### config.mk
export PLATFORM = asap7
export DESIGN_NAME = vdc_pipe_mul
export DESIGN_NICKNAME = d
export VERILOG_FILES = /design/src/rtl/vdc_pipe_mul.sv
export SDC_FILE = /design/constraint.sdc
export NUM_CORES = 1
export LEC_CHECK = 0
export BUFFER_PORTS_ARGS = -buffer_cell BUFx3_ASAP7_75t_R
export CAP_MARGIN = 20
export CORE_MARGIN = 1
export CORE_UTILIZATION = 35
export CORNER = TC
export CTS_CLUSTER_DIAMETER = 25
export DETAILED_ROUTE_END_ITERATION = 8
export GPL_ROUTABILITY_DRIVEN = 1
export RECOVER_POWER = 100
export SLEW_MARGIN = 10
export SYNTH_ARGS = -nofsm -noshare
export SYNTH_HDL_FRONTEND = slang
export SYNTH_SLANG_ARGS = --single-unit
export TNS_END_PERCENT = 30
### constraint.sdc
# times in ps, capacitances in fF
create_clock -name clk -period 850 [get_ports clk]
set_input_delay 85 -clock clk [delete_from_list [all_inputs] [get_ports clk]]
set_output_delay 85 -clock clk [all_outputs]
set_load 10 [all_outputs]
### src/rtl/vdc_pipe_mul.sv
// ---------------------------------------------------------------------------
// vdc_pipe_mul : three-stage pipelined Vedic (Urdhva-Tiryagbhyam) multiplier
//
// Purpose
//   Multiplies two WIDTH-bit operands, signed or unsigned per operation, and
//   returns a 2*WIDTH-bit product with an opaque tag. The product is built
//   from four half-width Vedic products which are themselves decomposed
//   recursively down to 2x2 cells.
//
// Ports
//   clk        clock, all state changes on the rising edge
//   rst        synchronous active-high reset (clears valids and outputs)
//   in_valid   operands/mode/tag are valid
//   in_ready   pipeline can accept an operation this cycle
//   in_a/in_b  WIDTH-bit operands
//   in_signed  1 = two's-complement operands, 0 = unsigned
//   in_tag     TAG_W-bit tag, returned unchanged with the result
//   out_valid  out_prod/out_tag hold a result
//   out_ready  downstream takes the result this cycle
//   out_prod   2*WIDTH-bit product
//   out_tag    tag of the operation in out_prod
//
// Pipeline
//   stage 0 : sign handling, operands reduced to magnitudes
//   stage 1 : four half-width partial products
//   stage 2 : partial products combined, sign re-applied, result registered
//   The whole pipeline advances together (adv = !out_valid || out_ready), so
//   a stall freezes every stage, bubbles included.
// ---------------------------------------------------------------------------

// Recursive N x N Vedic multiplier. N must be a power of two >= 2.
module VdcVedicCore #(
  parameter int N = 2
) (
  input  logic [N-1:0]   i_a,
  input  logic [N-1:0]   i_b,
  output logic [2*N-1:0] o_p
);

  generate
    if (N == 2) begin : g_cell
      // 2x2 Urdhva cell: vertical, crosswise, vertical with a carry chain
      logic w_t;
      logic w_u;
      logic w_c1;
      logic w_hh;

      assign w_t  = i_a[1] & i_b[0];
      assign w_u  = i_a[0] & i_b[1];
      assign w_c1 = w_t & w_u;
      assign w_hh = i_a[1] & i_b[1];

      assign o_p[0] = i_a[0] & i_b[0];
      assign o_p[1] = w_t ^ w_u;
      assign o_p[2] = w_hh ^ w_c1;
      assign o_p[3] = w_hh & w_c1;
    end else begin : g_rec
      localparam int H = N / 2;

      logic [N-1:0] w_ll;
      logic [N-1:0] w_lh;
      logic [N-1:0] w_hl;
      logic [N-1:0] w_hh;
      logic [N:0]   w_cross;

      VdcVedicCore #(.N(H)) u_ll (.i_a(i_a[H-1:0]), .i_b(i_b[H-1:0]), .o_p(w_ll));
      VdcVedicCore #(.N(H)) u_lh (.i_a(i_a[H-1:0]), .i_b(i_b[N-1:H]), .o_p(w_lh));
      VdcVedicCore #(.N(H)) u_hl (.i_a(i_a[N-1:H]), .i_b(i_b[H-1:0]), .o_p(w_hl));
      VdcVedicCore #(.N(H)) u_hh (.i_a(i_a[N-1:H]), .i_b(i_b[N-1:H]), .o_p(w_hh));

      // The crosswise sum needs one extra bit; dropping its carry loses
      // 2^(N+H) for large operands.
      assign w_cross = {1'b0, w_lh} + {1'b0, w_hl};

      assign o_p = {w_hh, {N{1'b0}}}
                 + {{(H-1){1'b0}}, w_cross, {H{1'b0}}}
                 + {{N{1'b0}}, w_ll};
    end
  endgenerate

endmodule

module vdc_pipe_mul #(
  parameter int WIDTH = 16,
  parameter int TAG_W = 4
) (
  input  logic               clk,
  input  logic               rst,
  input  logic               in_valid,
  output logic               in_ready,
  input  logic [WIDTH-1:0]   in_a,
  input  logic [WIDTH-1:0]   in_b,
  input  logic               in_signed,
  input  logic [TAG_W-1:0]   in_tag,
  output logic               out_valid,
  input  logic               out_ready,
  output logic [2*WIDTH-1:0] out_prod,
  output logic [TAG_W-1:0]   out_tag
);

  localparam int H = WIDTH / 2;

  logic               w_adv;
  logic [WIDTH-1:0]   w_magA;
  logic [WIDTH-1:0]   w_magB;
  logic               w_neg;

  logic               r_s0Valid;
  logic [WIDTH-1:0]   r_s0A;
  logic [WIDTH-1:0]   r_s0B;
  logic               r_s0Neg;
  logic [TAG_W-1:0]   r_s0Tag;

  logic [WIDTH-1:0]   w_ppLl;
  logic [WIDTH-1:0]   w_ppLh;
  logic [WIDTH-1:0]   w_ppHl;
  logic [WIDTH-1:0]   w_ppHh;

  logic               r_s1Valid;
  logic [WIDTH-1:0]   r_s1Ll;
  logic [WIDTH-1:0]   r_s1Lh;
  logic [WIDTH-1:0]   r_s1Hl;
  logic [WIDTH-1:0]   r_s1Hh;
  logic               r_s1Neg;
  logic [TAG_W-1:0]   r_s1Tag;

  logic [WIDTH:0]     w_cross;
  logic [2*WIDTH-1:0] w_mag;
  logic [2*WIDTH-1:0] w_prod;

  logic               r_outValid;
  logic [2*WIDTH-1:0] r_outProd;
  logic [TAG_W-1:0]   r_outTag;

  // One advance signal for the whole pipe: move whenever the output slot is
  // empty or is being drained this cycle.
  assign w_adv     = !r_outValid || out_ready;
  assign in_ready  = w_adv;
  assign out_valid = r_outValid;
  assign out_prod  = r_outProd;
  assign out_tag   = r_outTag;

  // Signed operands are reduced to magnitudes so the core stays unsigned.
  // Negating the most negative value wraps to 2^(WIDTH-1), which is exactly
  // its magnitude when read as unsigned.
  always_comb begin
    w_magA = in_a;
    w_magB = in_b;
    w_neg  = 1'b0;
    if (in_signed) begin
      w_neg = in_a[WIDTH-1] ^ in_b[WIDTH-1];
      if (in_a[WIDTH-1]) w_magA = -in_a;
      if (in_b[WIDTH-1]) w_magB = -in_b;
    end
  end

  // Stage 0: input register.
  always_ff @(posedge clk) begin
    if (rst) begin
      r_s0Valid <= 1'b0;
      r_s0A     <= '0;
      r_s0B     <= '0;
      r_s0Neg   <= 1'b0;
      r_s0Tag   <= '0;
    end else if (w_adv) begin
      r_s0Valid <= in_valid;
      r_s0A     <= w_magA;
      r_s0B     <= w_magB;
      r_s0Neg   <= w_neg;
      r_s0Tag   <= in_tag;
    end
  end

  VdcVedicCore #(.N(H)) u_ppLl (.i_a(r_s0A[H-1:0]),     .i_b(r_s0B[H-1:0]),     .o_p(w_ppLl));
  VdcVedicCore #(.N(H)) u_ppLh (.i_a(r_s0A[H-1:0]),     .i_b(r_s0B[WIDTH-1:H]), .o_p(w_ppLh));
  VdcVedicCore #(.N(H)) u_ppHl (.i_a(r_s0A[WIDTH-1:H]), .i_b(r_s0B[H-1:0]),     .o_p(w_ppHl));
  VdcVedicCore #(.N(H)) u_ppHh (.i_a(r_s0A[WIDTH-1:H]), .i_b(r_s0B[WIDTH-1:H]), .o_p(w_ppHh));

  // Stage 1: register the four half-width partial products.
  always_ff @(posedge clk) begin
    if (rst) begin
      r_s1Valid <= 1'b0;
      r_s1Ll    <= '0;
      r_s1Lh    <= '0;
      r_s1Hl    <= '0;
      r_s1Hh    <= '0;
      r_s1Neg   <= 1'b0;
      r_s1Tag   <= '0;
    end else if (w_adv) begin
      r_s1Valid <= r_s0Valid;
      r_s1Ll    <= w_ppLl;
      r_s1Lh    <= w_ppLh;
      r_s1Hl    <= w_ppHl;
      r_s1Hh    <= w_ppHh;
      r_s1Neg   <= r_s0Neg;
      r_s1Tag   <= r_s0Tag;
    end
  end

  // Combine: cross terms are summed with their carry kept, then the sign is
  // re-applied. A zero magnitude negates to zero, so there is no -0.
  assign w_cross = {1'b0, r_s1Lh} + {1'b0, r_s1Hl};
  assign w_mag   = {r_s1Hh, {WIDTH{1'b0}}}
                 + {{(H-1){1'b0}}, w_cross, {H{1'b0}}}
                 + {{WIDTH{1'b0}}, r_s1Ll};
  assign w_prod  = r_s1Neg ? -w_mag : w_mag;

  // Stage 2: output register. Product and tag only change when a real result
  // arrives, so a bubble leaves the last result visible on out_prod/out_tag.
  always_ff @(posedge clk) begin
    if (rst) begin
      r_outValid <= 1'b0;
      r_outProd  <= '0;
      r_outTag   <= '0;
    end else if (w_adv) begin
      r_outValid <= r_s1Valid;
      if (r_s1Valid) begin
        r_outProd <= w_prod;
        r_outTag  <= r_s1Tag;
      end
    end
  end

endmodule

[After elaboration in Yosys (flattened, before gate mapping)]
Index checks and enable logic that the tools add are counted.
Cells by class
  $add $sub $neg: 66
  muxes and demuxes: 6
  bitwise logic cells: 513
  reduce and logical (&&, ||, !) cells: 3
Operators with widths (count)
  bitwise AND 1 bit: 384
  bitwise XOR 1 bit: 129
  adder 8 x 4 -> 8 bit: 16
  adder 8 x 7 -> 8 bit: 16
  adder 4 x 4 -> 5 bit: 16
  adder 16 x 13 -> 16 bit: 4
  adder 16 x 8 -> 16 bit: 4
  2-to-1 mux 16 bit: 4
  adder 8 x 8 -> 9 bit: 4
  adder 32 x 16 -> 32 bit: 1
  adder 32 x 25 -> 32 bit: 1
  2-to-1 mux 32 bit: 1
  negator 16 bit: 2
  negator 32 bit: 1
  adder 16 x 16 -> 17 bit: 1
  AND reduction 2 bit: 1
  logical NOT 1 bit: 1
  logical OR 1 bit: 1
  2-to-1 mux 1 bit: 1
Storage, ports and cells
  register bits: 145
  output and inout port bits: 38

[Depth between registers and ports, before layout]
Gate-level depths: netlist of the first run.
  word-level depth: 9
  gate-level depth with buffers: 26
  depth with buffers taken out: 22

[By module]
A second synthesis of the first run with hierarchy kept.
Unflattened totals
  cell total of the unflattened synthesis: 2537
  area, all modules: 305.174 sq um
By module, submodules not included
  vdc_pipe_mul: instances 1, cells each 1109, area an instance 141.178 sq um, seq. area each 42.282 sq um
  VdcVedicCore (u_ppHh ...): instances 4, cells each 137, area an instance 15.688 sq um, seq. area each 0.000 sq um
  VdcVedicCore (u_ppHh.g_rec.u_hh ...): instances 16, cells each 27, area an instance 3.295 sq um, seq. area each 0.000 sq um
  VdcVedicCore (u_ppHh.g_rec.u_hh.g_rec.u_hh ...): instances 64, cells each 7, area an instance 0.758 sq um, seq. area each 0.000 sq um

[Least setup slack after synthesis of the first run]
OpenSTA, ideal clock, no wires.
  kind: register -> register
  from: register r_s0B[10]
  to: register r_s1Lh[13]
  library setup time: 17.2 ps
  data arrival time: 832.1 ps
  required time: 832.8 ps
  setup slack: 0.7 ps
  stages on the path, launching flop included: 25
  period minus slack after synthesis: 849.3 ps
  cells stage by stage: DFFHQNx1 -> BUFx2 -> BUFx2 -> BUFx2 -> BUFx2 -> OR4x1 -> FAx1 -> FAx1 -> FAx1 -> XNOR2x2 -> XNOR2x2 -> FAx1 -> AO21x1 -> OAI21x1 -> MAJx2 -> MAJx2 -> MAJx2 -> MAJx2 -> MAJx2 -> FAx1 -> INVx1 -> NAND2x1 -> AND3x1 -> AO21x1 -> AND2x2
On the way
  longest elaborated chain between the ends: 9
  elaborated cells between the ends (all ways): 33
  classes of those cells: add/sub (9); bitwise (24)
RTL lines
  start: declaration: RTL line 110  | logic [WIDTH-1:0] r_s0B;
  start signal: assignment: RTL line 168  | r_s0B <= w_magB;
  bitwise AND 1 bit: RTL line 48  | assign w_t = i_a[1] & i_b[0];
  bitwise AND 1 bit: RTL line 50  | assign w_c1 = w_t & w_u;
  bitwise XOR 1 bit or bitwise AND 1 bit (tied branches): RTL line 55, 56
  adder 4 x 4 -> 5 bit: RTL line 73  | assign w_cross = {1'b0, w_lh} + {1'b0, w_hl};
  adder 8 x 7 -> 8 bit: RTL line 76  | + {{(H-1){1'b0}}, w_cross, {H{1'b0}}}
  adder 8 x 4 -> 8 bit: RTL line 77  | + {{N{1'b0}}, w_ll};
  adder 8 x 8 -> 9 bit: RTL line 73
  adder 16 x 13 -> 16 bit: RTL line 76
  adder 16 x 8 -> 16 bit (*): RTL line 77
  end signal: assignment: RTL line 192  | r_s1Lh <= w_ppLh;
  end: declaration: RTL line 121  | logic [WIDTH-1:0] r_s1Lh;
Mark *: on every way between the ends. The rest lies on a longest branch, timed or not.
A chain may end at the register's enable or synchronous reset.

[Final worst setup path of the first run]
  from: register r_s0B[6]
  to: register r_s1Hl[13]
On the way
  longest elaborated chain between the ends: 9
  elaborated cells between the ends (all ways): 30
  classes of those cells: add/sub (9); bitwise (21)
RTL lines
  bitwise AND 1 bit: RTL line 48
  bitwise AND 1 bit: RTL line 50
  bitwise XOR 1 bit or bitwise AND 1 bit (tied branches): RTL line 55, 56
  adder 4 x 4 -> 5 bit: RTL line 73
  adder 8 x 7 -> 8 bit: RTL line 76
  adder 8 x 4 -> 8 bit: RTL line 77
  adder 8 x 8 -> 9 bit: RTL line 73
  adder 16 x 13 -> 16 bit (*): RTL line 76
  adder 16 x 8 -> 16 bit (*): RTL line 77
  end signal: assignment: RTL line 193  | r_s1Hl <= w_ppHl;
  end: declaration: RTL line 122  | logic [WIDTH-1:0] r_s1Hl;
Marks and branches as above.

==> results of run 1 <==
## final timing paths
path,cells past startpoint,start,end
min,2,in_b[0],r_s0B[0]
min reg2reg,1,r_s1Valid,out_valid
max reg2reg,17,r_s0B[6],r_s1Hl[13]
max,17,r_s0B[6],r_s1Hl[13]
## cell usage after synthesis (all sizes together)
| cell type | n |
|---|---|
| OA22 | 14 |
| OAI21 | 32 |
| OR3 | 96 |
| OR4 | 65 |
| OR2 | 93 |
| AO21 | 81 |
| AOI22 | 5 |
| BUF | 177 |
| OA33 | 7 |
| MAJ | 60 |
| AO221 | 15 |
| AND5 | 7 |
| OR5 | 5 |
| AO32 | 3 |
| NOR2 | 218 |
| OA31 | 1 |
| XNOR2 | 221 |
| DFFHQN | 145 |
| AO33 | 1 |
| AO211 | 9 |
| AND2 | 64 |
| AND4 | 12 |
| OAI22 | 4 |
| AOI21 | 28 |
| AOI211 | 25 |
| NAND2 | 154 |
| OA21 | 75 |
| AO222 | 2 |
| FA | 108 |
| NAND3 | 5 |
| AO22 | 9 |
| INV | 237 |
| AND3 | 50 |
| NOR3 | 6 |
| OA211 | 139 |
| AOI221 | 2 |
| XOR2 | 73 |
| AO31 | 1 |
## power by group
| group | switching, uW | internal [uW] | total (uW) |
|---|---|---|---|
| Sequential | 35.8 | 235 | 271 |
| Combinational | 239 | 222 | 461 |
| Clock | 109 | 173 | 281 |
## kinds of logic (layout without fill, tap and decap cells)
group / Yosys count / after routing / share of synthesized area, %
AO/OA/AOI/OAI: 453 / 453 / 20.1
XOR/XNOR: 294 / 294 / 17.6
adder cells (fa/ha/maj): 168 / 168 / 11.2
buffers and inverters: 414 / 408 / 8.90
flip-flops: 145 / 145 / 15.8
AND/OR/NAND/NOR: 775 / 775 / 26.3
## final cells by class
class                           instances  area (um2)  share of cell area, %
Clock buffer                           21        6.50                   2.31
Inverter                              237        10.4                   3.68
Tap cell                              256        7.46                   2.65
Timing Repair Buffer                  139        12.2                   4.33
Sequential cell                       145        42.3                   15.0
Multi-Input combinational cell       1690         201                   71.4
Clock inverter                         11        1.69                  0.600
## metrics by stage
step | area [um2] | utilization [%] | instances | total power, uW | hold slack [ps]
floorplan | 268 | - | 2249 | 686 | 56.5
global placement | 274 | 36.1 | 2466 | 735 | 64.4
detailed placement | 274 | 36.1 | 2466 | 739 | 65.7
CTS | 283 | 37.2 | 2498 | 1020 | 28.0
global route | 282 | 37.1 | 2499 | 1050 | 30.7
finish | 282 | 37.1 | 2499 | 1010 | 34.3
## sequential cells by signal, summed over array words and instances (netlist names), 4 cells and up
register and cells:
r_s0A 16, r_s0Tag 4, r_s1Hh 16, r_s0B 16, r_s1Tag 4, r_s1Hl 16
r_s1Lh 16, out_tag 4, out_prod 32, r_s1Ll 16
## routing by layer
layer | up-vias | track usage [%] | wire (um)
M7 | - | 0 | 0
M6 | 0 | 0 | 0
M5 | 0 | 1.49 | 97
M4 | 92 | 1.53 | 413
M3 | 865 | 16.2 | 2910
M2 | 10700 | 19.5 | 2420
M1 | 7222 | - | -
==> reports/qor.csv, run 1 <==
metric,value,unit
cts repair resizes,0,
flop2flop setup slack,34,ps
mapped cell area,268,um2
Tot GR Track Use,8.01,%
Critical Path RT,916,ps
clock buffer depth,2,
Port Buffer Count,78,
initial DRC count,515,
WL per Instance,2.33,um
period utilisation layout,96.0,%
largest net degree at the start of global routing,152,
vias in the first global route,17300,
Worst Slack Setup Final,33.8,ps
crit path cell chain,NOR2x1 -> NAND2x1 -> FAx1 -> FAx1 -> INVx1 -> FAx1 -> FAx1 -> FAx1 -> FAx1 -> MAJx2 -> MAJx2 -> FAx1 -> INVx1 -> NAND2x1 -> AND3x1 -> AO21x1 -> AND2x2,
Netlist cell types,51,
Die Height,29.7,um
kind of critical path,reg2reg,
cell mode on critical path,FAx1,
Worst-Skew Late Latency,86,ps
syn avg cell area,0.119,um2
"Hold Vio Cnt, Final",0,
endpoints failing setup,0,
Critical Path AT,882,ps
clock transition at the registers of the reported paths,14,ps
number of H-tree levels,4,
cell taking the most area after synthesis,DFFHQNx1,
post-synthesis sequential area ratio,15.8,%
Pwr per Cell Area,3600,nW/um2
Placer Congestion,0.598,
RSZ-0062 raised after global routing,no,
final setup skew,11.9,ps
CP Buf/Inv Count,2,
"most common cell after layout, fill and taps aside",INVx1,
post-detailed-routing wire length,5830,um
Worst Max-Slew Pin Slew,486,ps
total inserted antenna cells,0,
Syn Nets,2398,
num rows,102,
cell family with most CP delay,adder cells,
Core Area,760,um2
max incr delay on CP,100,ps
total negative slack,0,ps
CTS Buf Count,17,
CTS Sinks,145,
Max Cap Viol,1,
drt drc,0,
# nets final,2379,
outcome,"complete, but fails checks",
Die Area,880,um2
Ports,79,
CP startpoint kind,flip-flop,
type of the most critical hold path,in2reg,
initial core utilization,35.2,%
total gr overflow,0,
DR vias,18900,
CTS Root Cell,BUFx8,
die width,29.7,um
share of cells above drive strength 1,41.5,%
Synth Instances,2249,
Worst path slowest cell,DFFHQNx1,
global-route wire length before repair,9150,um
"commonest non-fill, non-tap cells in the layout","INVx1, NOR2x1, XNOR2x2",
endpoint class of the critical path,flip-flop,
Yosys Warn Count,1,
failing checks,"max-capacitance violations, max-slew violations",
area growth from synthesis to layout,5.23,%
"Slew Viols, Final",176,
fin crit period,816,ps
Via-to-Cell Ratio,7.56,
Max Freq,1230,MHz
Detailed Place HPWL,4580,um
DRT antenna net count,0,
CTS tree,built,
VDD IR max,2200,uV
"top cells by area, synth","DFFHQNx1, XNOR2x2, FAx1, NOR2x1, OA211x2",
Slew HR,-52.0,%
Worst Path Max Fanout,10,
setup bufs post-CTS,0,
Fillers,3643,
Placement Setup Slack,37.4,ps
CTS Hold Bufs,0,
Yosys top cell area share,15.8,%
flip-flop and latch count after synthesis,145,
Lkg Pwr,0.260,uW
first-pass iteration count of the detailed router,4,
Note: power is estimated with default switching activity, not from simulation.
==> run 2: changes to the inputs <==
--- a/config.mk
+++ b/config.mk
@@ -5,6 +5,7 @@
 export SDC_FILE = /design/constraint.sdc
 export NUM_CORES = 1
 export LEC_CHECK = 0
+export ABC_AREA = 1
 export BUFFER_PORTS_ARGS = -buffer_cell BUFx3_ASAP7_75t_R
 export CAP_MARGIN = 20
 export CORE_MARGIN = 1
==> run 2 against run 1 <==
Effect of this change:
- the flow still finishes with violations (max-capacitance violations, max-slew violations)
- setup slack got worse by 0.095 ps
- total power fell by 1.2%
- die area fell by 0.70%
- first-iteration DRC count fell by 27%
- critical path type unchanged
- critical path depth rose by 5
- routed wire length fell by 0.39%
- global-route usage rose by 0.24 points
- combinational power rose by 2%
- clock power fell by 5%
- highest routed layer unchanged
- utilization rose by 0.94 points
- largest cell class unchanged
- largest power group unchanged
==> reports/qor.csv, run 2 <==
metric,value,unit,change
outcome,"complete, but fails checks",,
failing checks,"max-capacitance violations, max-slew violations",,
drt drc,0,,unchanged
cell taking the most area after synthesis,DFFHQNx1,,
Switching Fraction,41.8,%,+3.9 points
fin cells,2610,,+4.4%
Port Buffer Count,78,,unchanged
largest net degree at the start of global routing,118,,-22%
combinational power share,46.9,%,+1.4 points
Netlist cell types,41,,-20%
Die Area,873,um2,-0.70%
final setup skew,14.7,ps,+2.79 ps
Max Cap Viol,1,,unchanged
CTS tree,built,,
DR vias,18200,,-3.7%
WHS,28.6,ps,-5.63 ps
Max Freq,1230,MHz,about the same
CTS Sinks,145,,unchanged
R2R Path End,r_s1Ll[14],,
mapped cell area,266,um2,-0.75%
hold path cells,3,,+1
flop2flop setup slack,34,ps,about the same
Lkg Pwr,0.256,uW,-1.6%
period utilisation layout,96.0,%,about the same
endpoints failing setup,0,,unchanged
top-count cell post-synth,NOR2x1,,
total negative slack,0,ps,unchanged
post-synthesis sequential area ratio,15.9,%,+0.12 points
"Hold Vio Cnt, Final",0,,unchanged
CTS Root Cell,BUFx8,,
Slew HR,-46.5,%,+5.5 points
Worst Path Max Fanout,10,,unchanged
# nets final,2493,,+4.8%
RSZ-0062 raised after global routing,no,,
Tot GR Track Use,8.24,%,+0.24 points
Yosys top cell area share,15.9,%,+0.12 points
WL per Instance,2.23,um,-4.6%
Via-to-Cell Ratio,6.97,,-7.8%
Critical Path RT,920,ps,+4 ps
clock transition at the registers of the reported paths,14,ps,about the same
type of the most critical hold path,in2reg,,
endpoint class of the critical path,flip-flop,,
Core Area,750,um2,-1.4%
share of cells above drive strength 1,34.7,%,-6.8 points
total gr overflow,0,,unchanged
CP startpoint kind,flip-flop,,
Ports,79,,unchanged
Fillers,3667,,+0.66%
num rows,101,,-0.98%
post-detailed-routing wire length,5810,um,-0.39%
Net Sw Power,418,uW,+9.1%
Synth Instances,2294,,+2.0%
clock buffer depth,2,,unchanged
FF+latch area,42.3,um2,+0.10%
Placer Congestion,0.598,,about the same
fin crit period,816,ps,+0.0954 ps
area growth from synthesis to layout,7.24,%,
Worst-Skew Late Latency,88,ps,+2 ps
CTS Buf Count,17,,unchanged
area of the multi-input gates,201,um2,-0.25%
"most common cell after layout, fill and taps aside",NOR2x1,,
placed cells,2576,,+4.5%
Pwr per Cell Area,3510,nW/um2,-2.3%
vias in the first global route,17100,,-1.3%
kind of critical path,reg2reg,,
Detailed Place HPWL,4750,um,+3.8%
die width,29.6,um,-0.35%
initial core utilization,35.5,%,+0.22 points
flip-flop and latch count after synthesis,145,,unchanged
worst r2r src,r_s0B[6],,
Async SR Flop Fraction,0,%,unchanged
FF-to-FF path depth,22,,+5
worst min-delay path startpoint,in_a[10],,
"commonest non-fill, non-tap cells in the layout","NOR2x1, INVx1, XOR2x2",,
global-route wire length before repair,9100,um,-0.55%
syn avg cell area,0.116,um2,-2.7%
Hold EP,r_s0A[10],,
Sequential Power Share,26.4,%,-0.4 points
number of H-tree levels,4,,unchanged
"Top FF cell, synth",DFFHQNx1,,
max FFs per register,32,,unchanged
VDD IR max,2760,uV,+26%
first-pass iteration count of the detailed router,4,,unchanged
Yosys Warn Count,1,,unchanged
"Slew Viols, Final",118,,-33%
"top cells by area, synth","DFFHQNx1, NOR2x1, XOR2x2, FAx1, AOI21x1",,
Clk pwr share,26.7,%,-1.1 points
Syn Nets,2443,,+1.9%
initial DRC count,374,,-27%
Worst Max-Slew Pin Slew,469,ps,-17.6 ps
DRT antenna net count,0,,unchanged
Critical Path AT,887,ps,+4 ps
P_int,583,uW,-7.5%
total inserted antenna cells,0,,unchanged
"top cells by count, synth","NOR2x1, INVx1, XOR2x2, OA21x2, NAND2x1",,
Die Height,29.6,um,-0.35%
run 2: worst max path at each step:
stage                         from         end  slack [ps]  cells after the start
after floorplan           r_s0B[4]  r_s1Ll[14]          52                     22
after global placement    r_s0B[6]  r_s1Ll[14]          35                     21
after detailed placement  r_s0B[6]  r_s1Ll[14]          26                     21
after CTS                 r_s0B[6]  r_s1Ll[14]          15                     21
after global routing      r_s0B[6]  r_s1Ll[14]           7                     22
final                     r_s0B[6]  r_s1Ll[14]          34                     22
run 2: what timing repair did:
item,4_1_cts,5_1_grt
setup buffers,0,2
resized for setup,0,3
setup endpoints to repair,0,3
hold buffers,0,0
run 2: power by group through the flow:
| stage | Combinational [uW] | Sequential [uW] | Clock (uW) |
|---|---|---|---|
| after detailed placement | 473 | 270 | 0 |
| final | 470 | 264 | 267 |
| after global routing | 493 | 265 | 277 |
| after global placement | 468 | 270 | 0 |
| after floorplan | 424 | 259 | 0 |
| after CTS | 473 | 264 | 270 |
run 2: kinds of logic (layout without fill, tap and decap cells):
family	after synthesis	after routing	synth area share [%]
and+or+nand+nor	758	758	27.3
xor gates and xnor gates	267	267	16.1
buffers and inverters	433	496	8.54
DFF	145	145	15.9
adders and majority gates	114	114	8.59
AOI/OAI and AO/OA	577	577	23.5
run 2: stage by stage:
stage          setup WS (ps)  power [uW]  cell area [um2]  util (%)
2_1_floorplan           52.3         683              266         -
3_3_place_gp            34.6         738              277      36.9
3_5_place_dp            26.1         743              277      36.9
4_1_cts                 15.1        1010              286      38.1
5_1_grt                 7.41        1040              285      38.0
6_report                33.7        1000              285      38.0
run 2: worst max-delay path: stages (launching register included):
cell	delay, ps
DFFHQNx2	84
BUFx3	35
NOR2x1	18
NAND2x1	25
FAx1	75
FAx1	39
INVx1	20
FAx1	34
FAx1	81
FAx1	39
INVx1	19
FAx1	23
INVx1	19
FAx1	39
BUFx3	26
XNOR2x2	34
INVx1	15
AO21x1	21
AO21x1	19
FAx1	31
OR3x1	40
AO21x1	23
OA211x2	37
run 2: area by class of cell:
class | instances | share of cell area [%]
multi-input cells | 1716 | 70.4
flip-flops and latches | 145 | 14.9
inverters | 331 | 5.17
repair buffers | 133 | 3.90
well taps | 253 | 2.59
clock buffers | 19 | 1.97
clock inverters | 13 | 1.06
run 2: layer usage:
layer	global-route usage [%]	routed length [um]	vias up
M7	0	0	-
M2	20.2	2420	10200
M3	16.5	2850	796
M6	0	0	0
M4	1.90	444	68
M5	1.48	95	0
M1	-	-	7140
==> run 3: changes to the inputs <==
--- a/config.mk
+++ b/config.mk
@@ -18,5 +18,7 @@
 export SLEW_MARGIN = 10
 export SYNTH_ARGS = -nofsm -noshare
 export SYNTH_HDL_FRONTEND = slang
+export SYNTH_HIERARCHICAL = 1
+export SYNTH_MINIMUM_KEEP_SIZE = 0
 export SYNTH_SLANG_ARGS = --single-unit
 export TNS_END_PERCENT = 30
==> run 3 against run 2 <==
Effect of this change:
- the flow finishes with violations (max-slew violations)
- global-route usage fell by 1.0 points
- sequential share of layout area fell by 3.6 points
- via count rose by 23%
- utilization barely moved
- total power rose by 11%
- clock skew rose by 8.7 ps
- maximum frequency rose by 2.9%
- routed wire length rose by 14%
- setup slack improved by 23 ps
- critical path depth rose by 1
- critical path type unchanged
- critical endpoint is now r_s1Lh[12]
==> reports/qor.csv, run 3 <==
metric,value,unit,change
outcome,"complete, but fails checks",,
failing checks,max-slew violations,,
num rows,116,,+15%
number of H-tree levels,4,,unchanged
Power Total,1110,uW,+11%
placed cells,3417,,+33%
mapped cell area,350,um2,+32%
worst r2r src,r_s0B[12],,
share of cells above drive strength 1,33.9,%,-0.85 points
top-count cell post-synth,INVx1,,
Critical Path RT,918,ps,-3 ps
Max Cap Viol,0,,-1
Worst Max-Slew Pin Slew,399,ps,-70.0 ps
DR WL M4,323,um,-27%
Worst Path Max Fanout,8,,-2
"Top FF cell, synth",DFFHQNx1,,
area growth from synthesis to layout,7.31,%,about the same
post-detailed-routing wire length,6590,um,+14%
Placer Congestion,0.578,,-3.4%
first-pass iteration count of the detailed router,4,,unchanged
CTS Root Cell,BUFx8,,
Port Buffer Count,78,,unchanged
Worst-Skew Late Latency,94,ps,+6 ps
crit path cell chain,INVx1 -> BUFx6f -> NAND2x2 -> XOR2x1 -> FAx1 -> FAx1 -> FAx1 -> INVx1 -> FAx1 -> INVx1 -> NOR2x1 -> OAI21x1 -> NOR2x1 -> NAND2x2 -> AOI21x1 -> INVx2 -> NAND3x1 -> NAND2x1 -> NOR2x2 -> AO21x1 -> XOR2x1 -> OA21x2 -> OA21x2,,
Yosys top cell area share,12.1,%,-3.8 points
kind of critical path,reg2reg,,
cell family with most CP delay,adder cells,,
R2R Path End,r_s1Lh[12],,
VDD IR max,1940,uV,-30%
"most common cell after layout, fill and taps aside",INVx1,,
"Slew Viols, Final",253,,+110%
fin cells,3449,,+32%
period utilisation layout,93.3,%,-2.7 points
Yosys Warn Count,116,,+115
Detailed Place HPWL,5690,um,+20%
max incr delay on CP,91,ps,+7 ps
max FFs per register,32,,unchanged
Netlist cell types,40,,-2.4%
CP Buf/Inv Count,5,,-1
clock transition at the registers of the reported paths,14,ps,about the same
hold path cells,2,,-1
CTS Buf Count,17,,unchanged
Syn Nets,3173,,+30%
fin crit period,793,ps,-23.0 ps
"commonest non-fill, non-tap cells in the layout","INVx1, NAND2x1, NOR2x1",,
worst min-delay path startpoint,in_tag[2],,
DR vias,22400,,+23%
FF-to-FF path depth,23,,+4.5%
flip-flop and latch count after synthesis,145,,unchanged
Via-to-Cell Ratio,6.49,,-6.8%
CTS Sinks,145,,unchanged
final setup skew,23.5,ps,+8.71 ps
Synth Instances,3032,,+32%
vias in the first global route,20700,,+21%
"Hold Vio Cnt, Final",0,,unchanged
Slew HR,-24.6,%,+22 points
Critical Path AT,861,ps,-26 ps
total inserted antenna cells,0,,unchanged
endpoints failing setup,0,,unchanged
post-route cell area,376,um2,+32%
DRT antenna net count,0,,unchanged
Core Area,989,um2,+32%
"top cells by count, synth","INVx1, NAND2x1, NOR2x1, AOI21x1, OA21x2",,
total negative slack,0,ps,unchanged
CP startpoint kind,flip-flop,,
WL M2,3130,um,+30%
Die Area,1130,um2,+30%
Layout Utilization,38.0,%,about the same
Worst path slowest cell,FAx1,,
syn avg cell area,0.116,um2,-0.23%
clock buffer depth,2,,unchanged
Max Freq,1260,MHz,+2.9%
Placed Area,369,um2,+33%
Tot GR Track Use,7.22,%,-1.0 points
total gr overflow,0,,unchanged
drt drc,0,,unchanged
cell taking the most area after synthesis,DFFHQNx1,,
initial core utilization,35.4,%,about the same
largest net degree at the start of global routing,136,,+15%
routed length on M3,3050,um,+7.0%
CTS Hold Bufs,0,,unchanged
Fillers,4992,,+36%
"top cells by area, synth","DFFHQNx1, AOI21x1, XOR2x1, NAND2x1, NOR2x1",,
cts repair resizes,0,,unchanged
type of the most critical hold path,in2reg,,
global-route wire length before repair,10700,um,+18%
die width,33.6,um,+14%
endpoint class of the critical path,flip-flop,,
CTS tree,built,,
Async SR Flop Fraction,0,%,unchanged
Die Height,33.6,um,+14%
Hold EP,r_s0Tag[2],,
setup bufs post-CTS,0,,unchanged
RSZ-0062 raised after global routing,no,,
flop2flop setup slack,57,ps,+23 ps
Ports,79,,unchanged
post-synthesis sequential area ratio,12.1,%,-3.8 points
Lkg Pwr,0.355,uW,+39%
initial DRC count,289,,-23%
Pwr per Cell Area,2950,nW/um2,-16%
# nets final,3287,,+32%
cell mode on critical path,FAx1,,
WL per Instance,1.91,um,-14%
run 3: cell types whose count changed after synthesis, sizes merged, moves of 62 or more:
cell   before  now
XNOR2     102   26
XOR2      165  306
OAI21      77  197
AOI21     147  244
NAND2     173  476
AO21      119   57
INV       331  573
run 3: logic make-up after synthesis:
kind of cell | share of synthesized area [%]
flops | 12.1
fa+ha+maj | 6.01
buf+inv | 8.77
compound gates | 23.6
simple gates | 33.7
xor+xnor | 15.9
run 3: metrics by stage:
stage / hold slack [ps] / worst slack (ps)
after CTS: 23.3 / 54.8
final: 21.3 / 56.7
after global placement: 53.9 / 79.2
after floorplan: 50.4 / 76.7
after detailed placement: 53.4 / 69.5
after global routing: 19.6 / 16.7
run 3: worst max path at each step:
| stage | start | endpoint | slack, ps | depth (start not counted) |
|---|---|---|---|---|
| after floorplan | r_s0A[6] | r_s1Ll[13] | 77 | 21 |
| after global placement | r_s0B[12] | r_s1Lh[12] | 79 | 22 |
| after detailed placement | r_s0A[2] | r_s1Ll[14] | 69 | 22 |
| after CTS | r_s0B[12] | r_s1Lh[12] | 55 | 23 |
| after global routing | r_s0B[10] | r_s1Hh[15] | 17 | 23 |
| final | r_s0B[12] | r_s1Lh[12] | 57 | 23 |
run 3: final cells by class:
| class | count | area (um2) | area share (%) |
|---|---|---|---|
| Sequential cell | 145 | 42.3 | 11.2 |
| Clock inverter | 10 | 2.25 | 0.597 |
| Clock buffer | 21 | 6.82 | 1.81 |
| Tap cell | 291 | 8.49 | 2.26 |
| Timing Repair Buffer | 149 | 12.8 | 3.40 |
| Multi-Input combinational cell | 2260 | 277 | 73.6 |
| Inverter | 573 | 26.6 | 7.08 |
run 3: worst register-to-register path: cells and delay by family, from the launching register on:
| family | cells | stage delay (ps) |
|---|---|---|
| xor gates and xnor gates | 2 | 56 |
| buffers and inverters | 5 | 176 |
| DFF | 1 | 48 |
| AOI/OAI and AO/OA | 5 | 115 |
| and+or+nand+nor | 7 | 146 |
| adders and majority gates | 4 | 236 |
run 3: power by group:
group / internal (uW) / switching (uW)
Clock: 182 / 108
Sequential: 234 / 21.0
Combinational: 218 / 347
run 3: routing by layer:
layer,part of all wire [%],up-vias,global-route usage [%]
M7,0,-,0
M2,48,12600,19.5
M1,-,9170,-
M6,0,0,0
M5,1.2,0,1.06
M3,46,613,13.3
M4,4.9,45,1.36
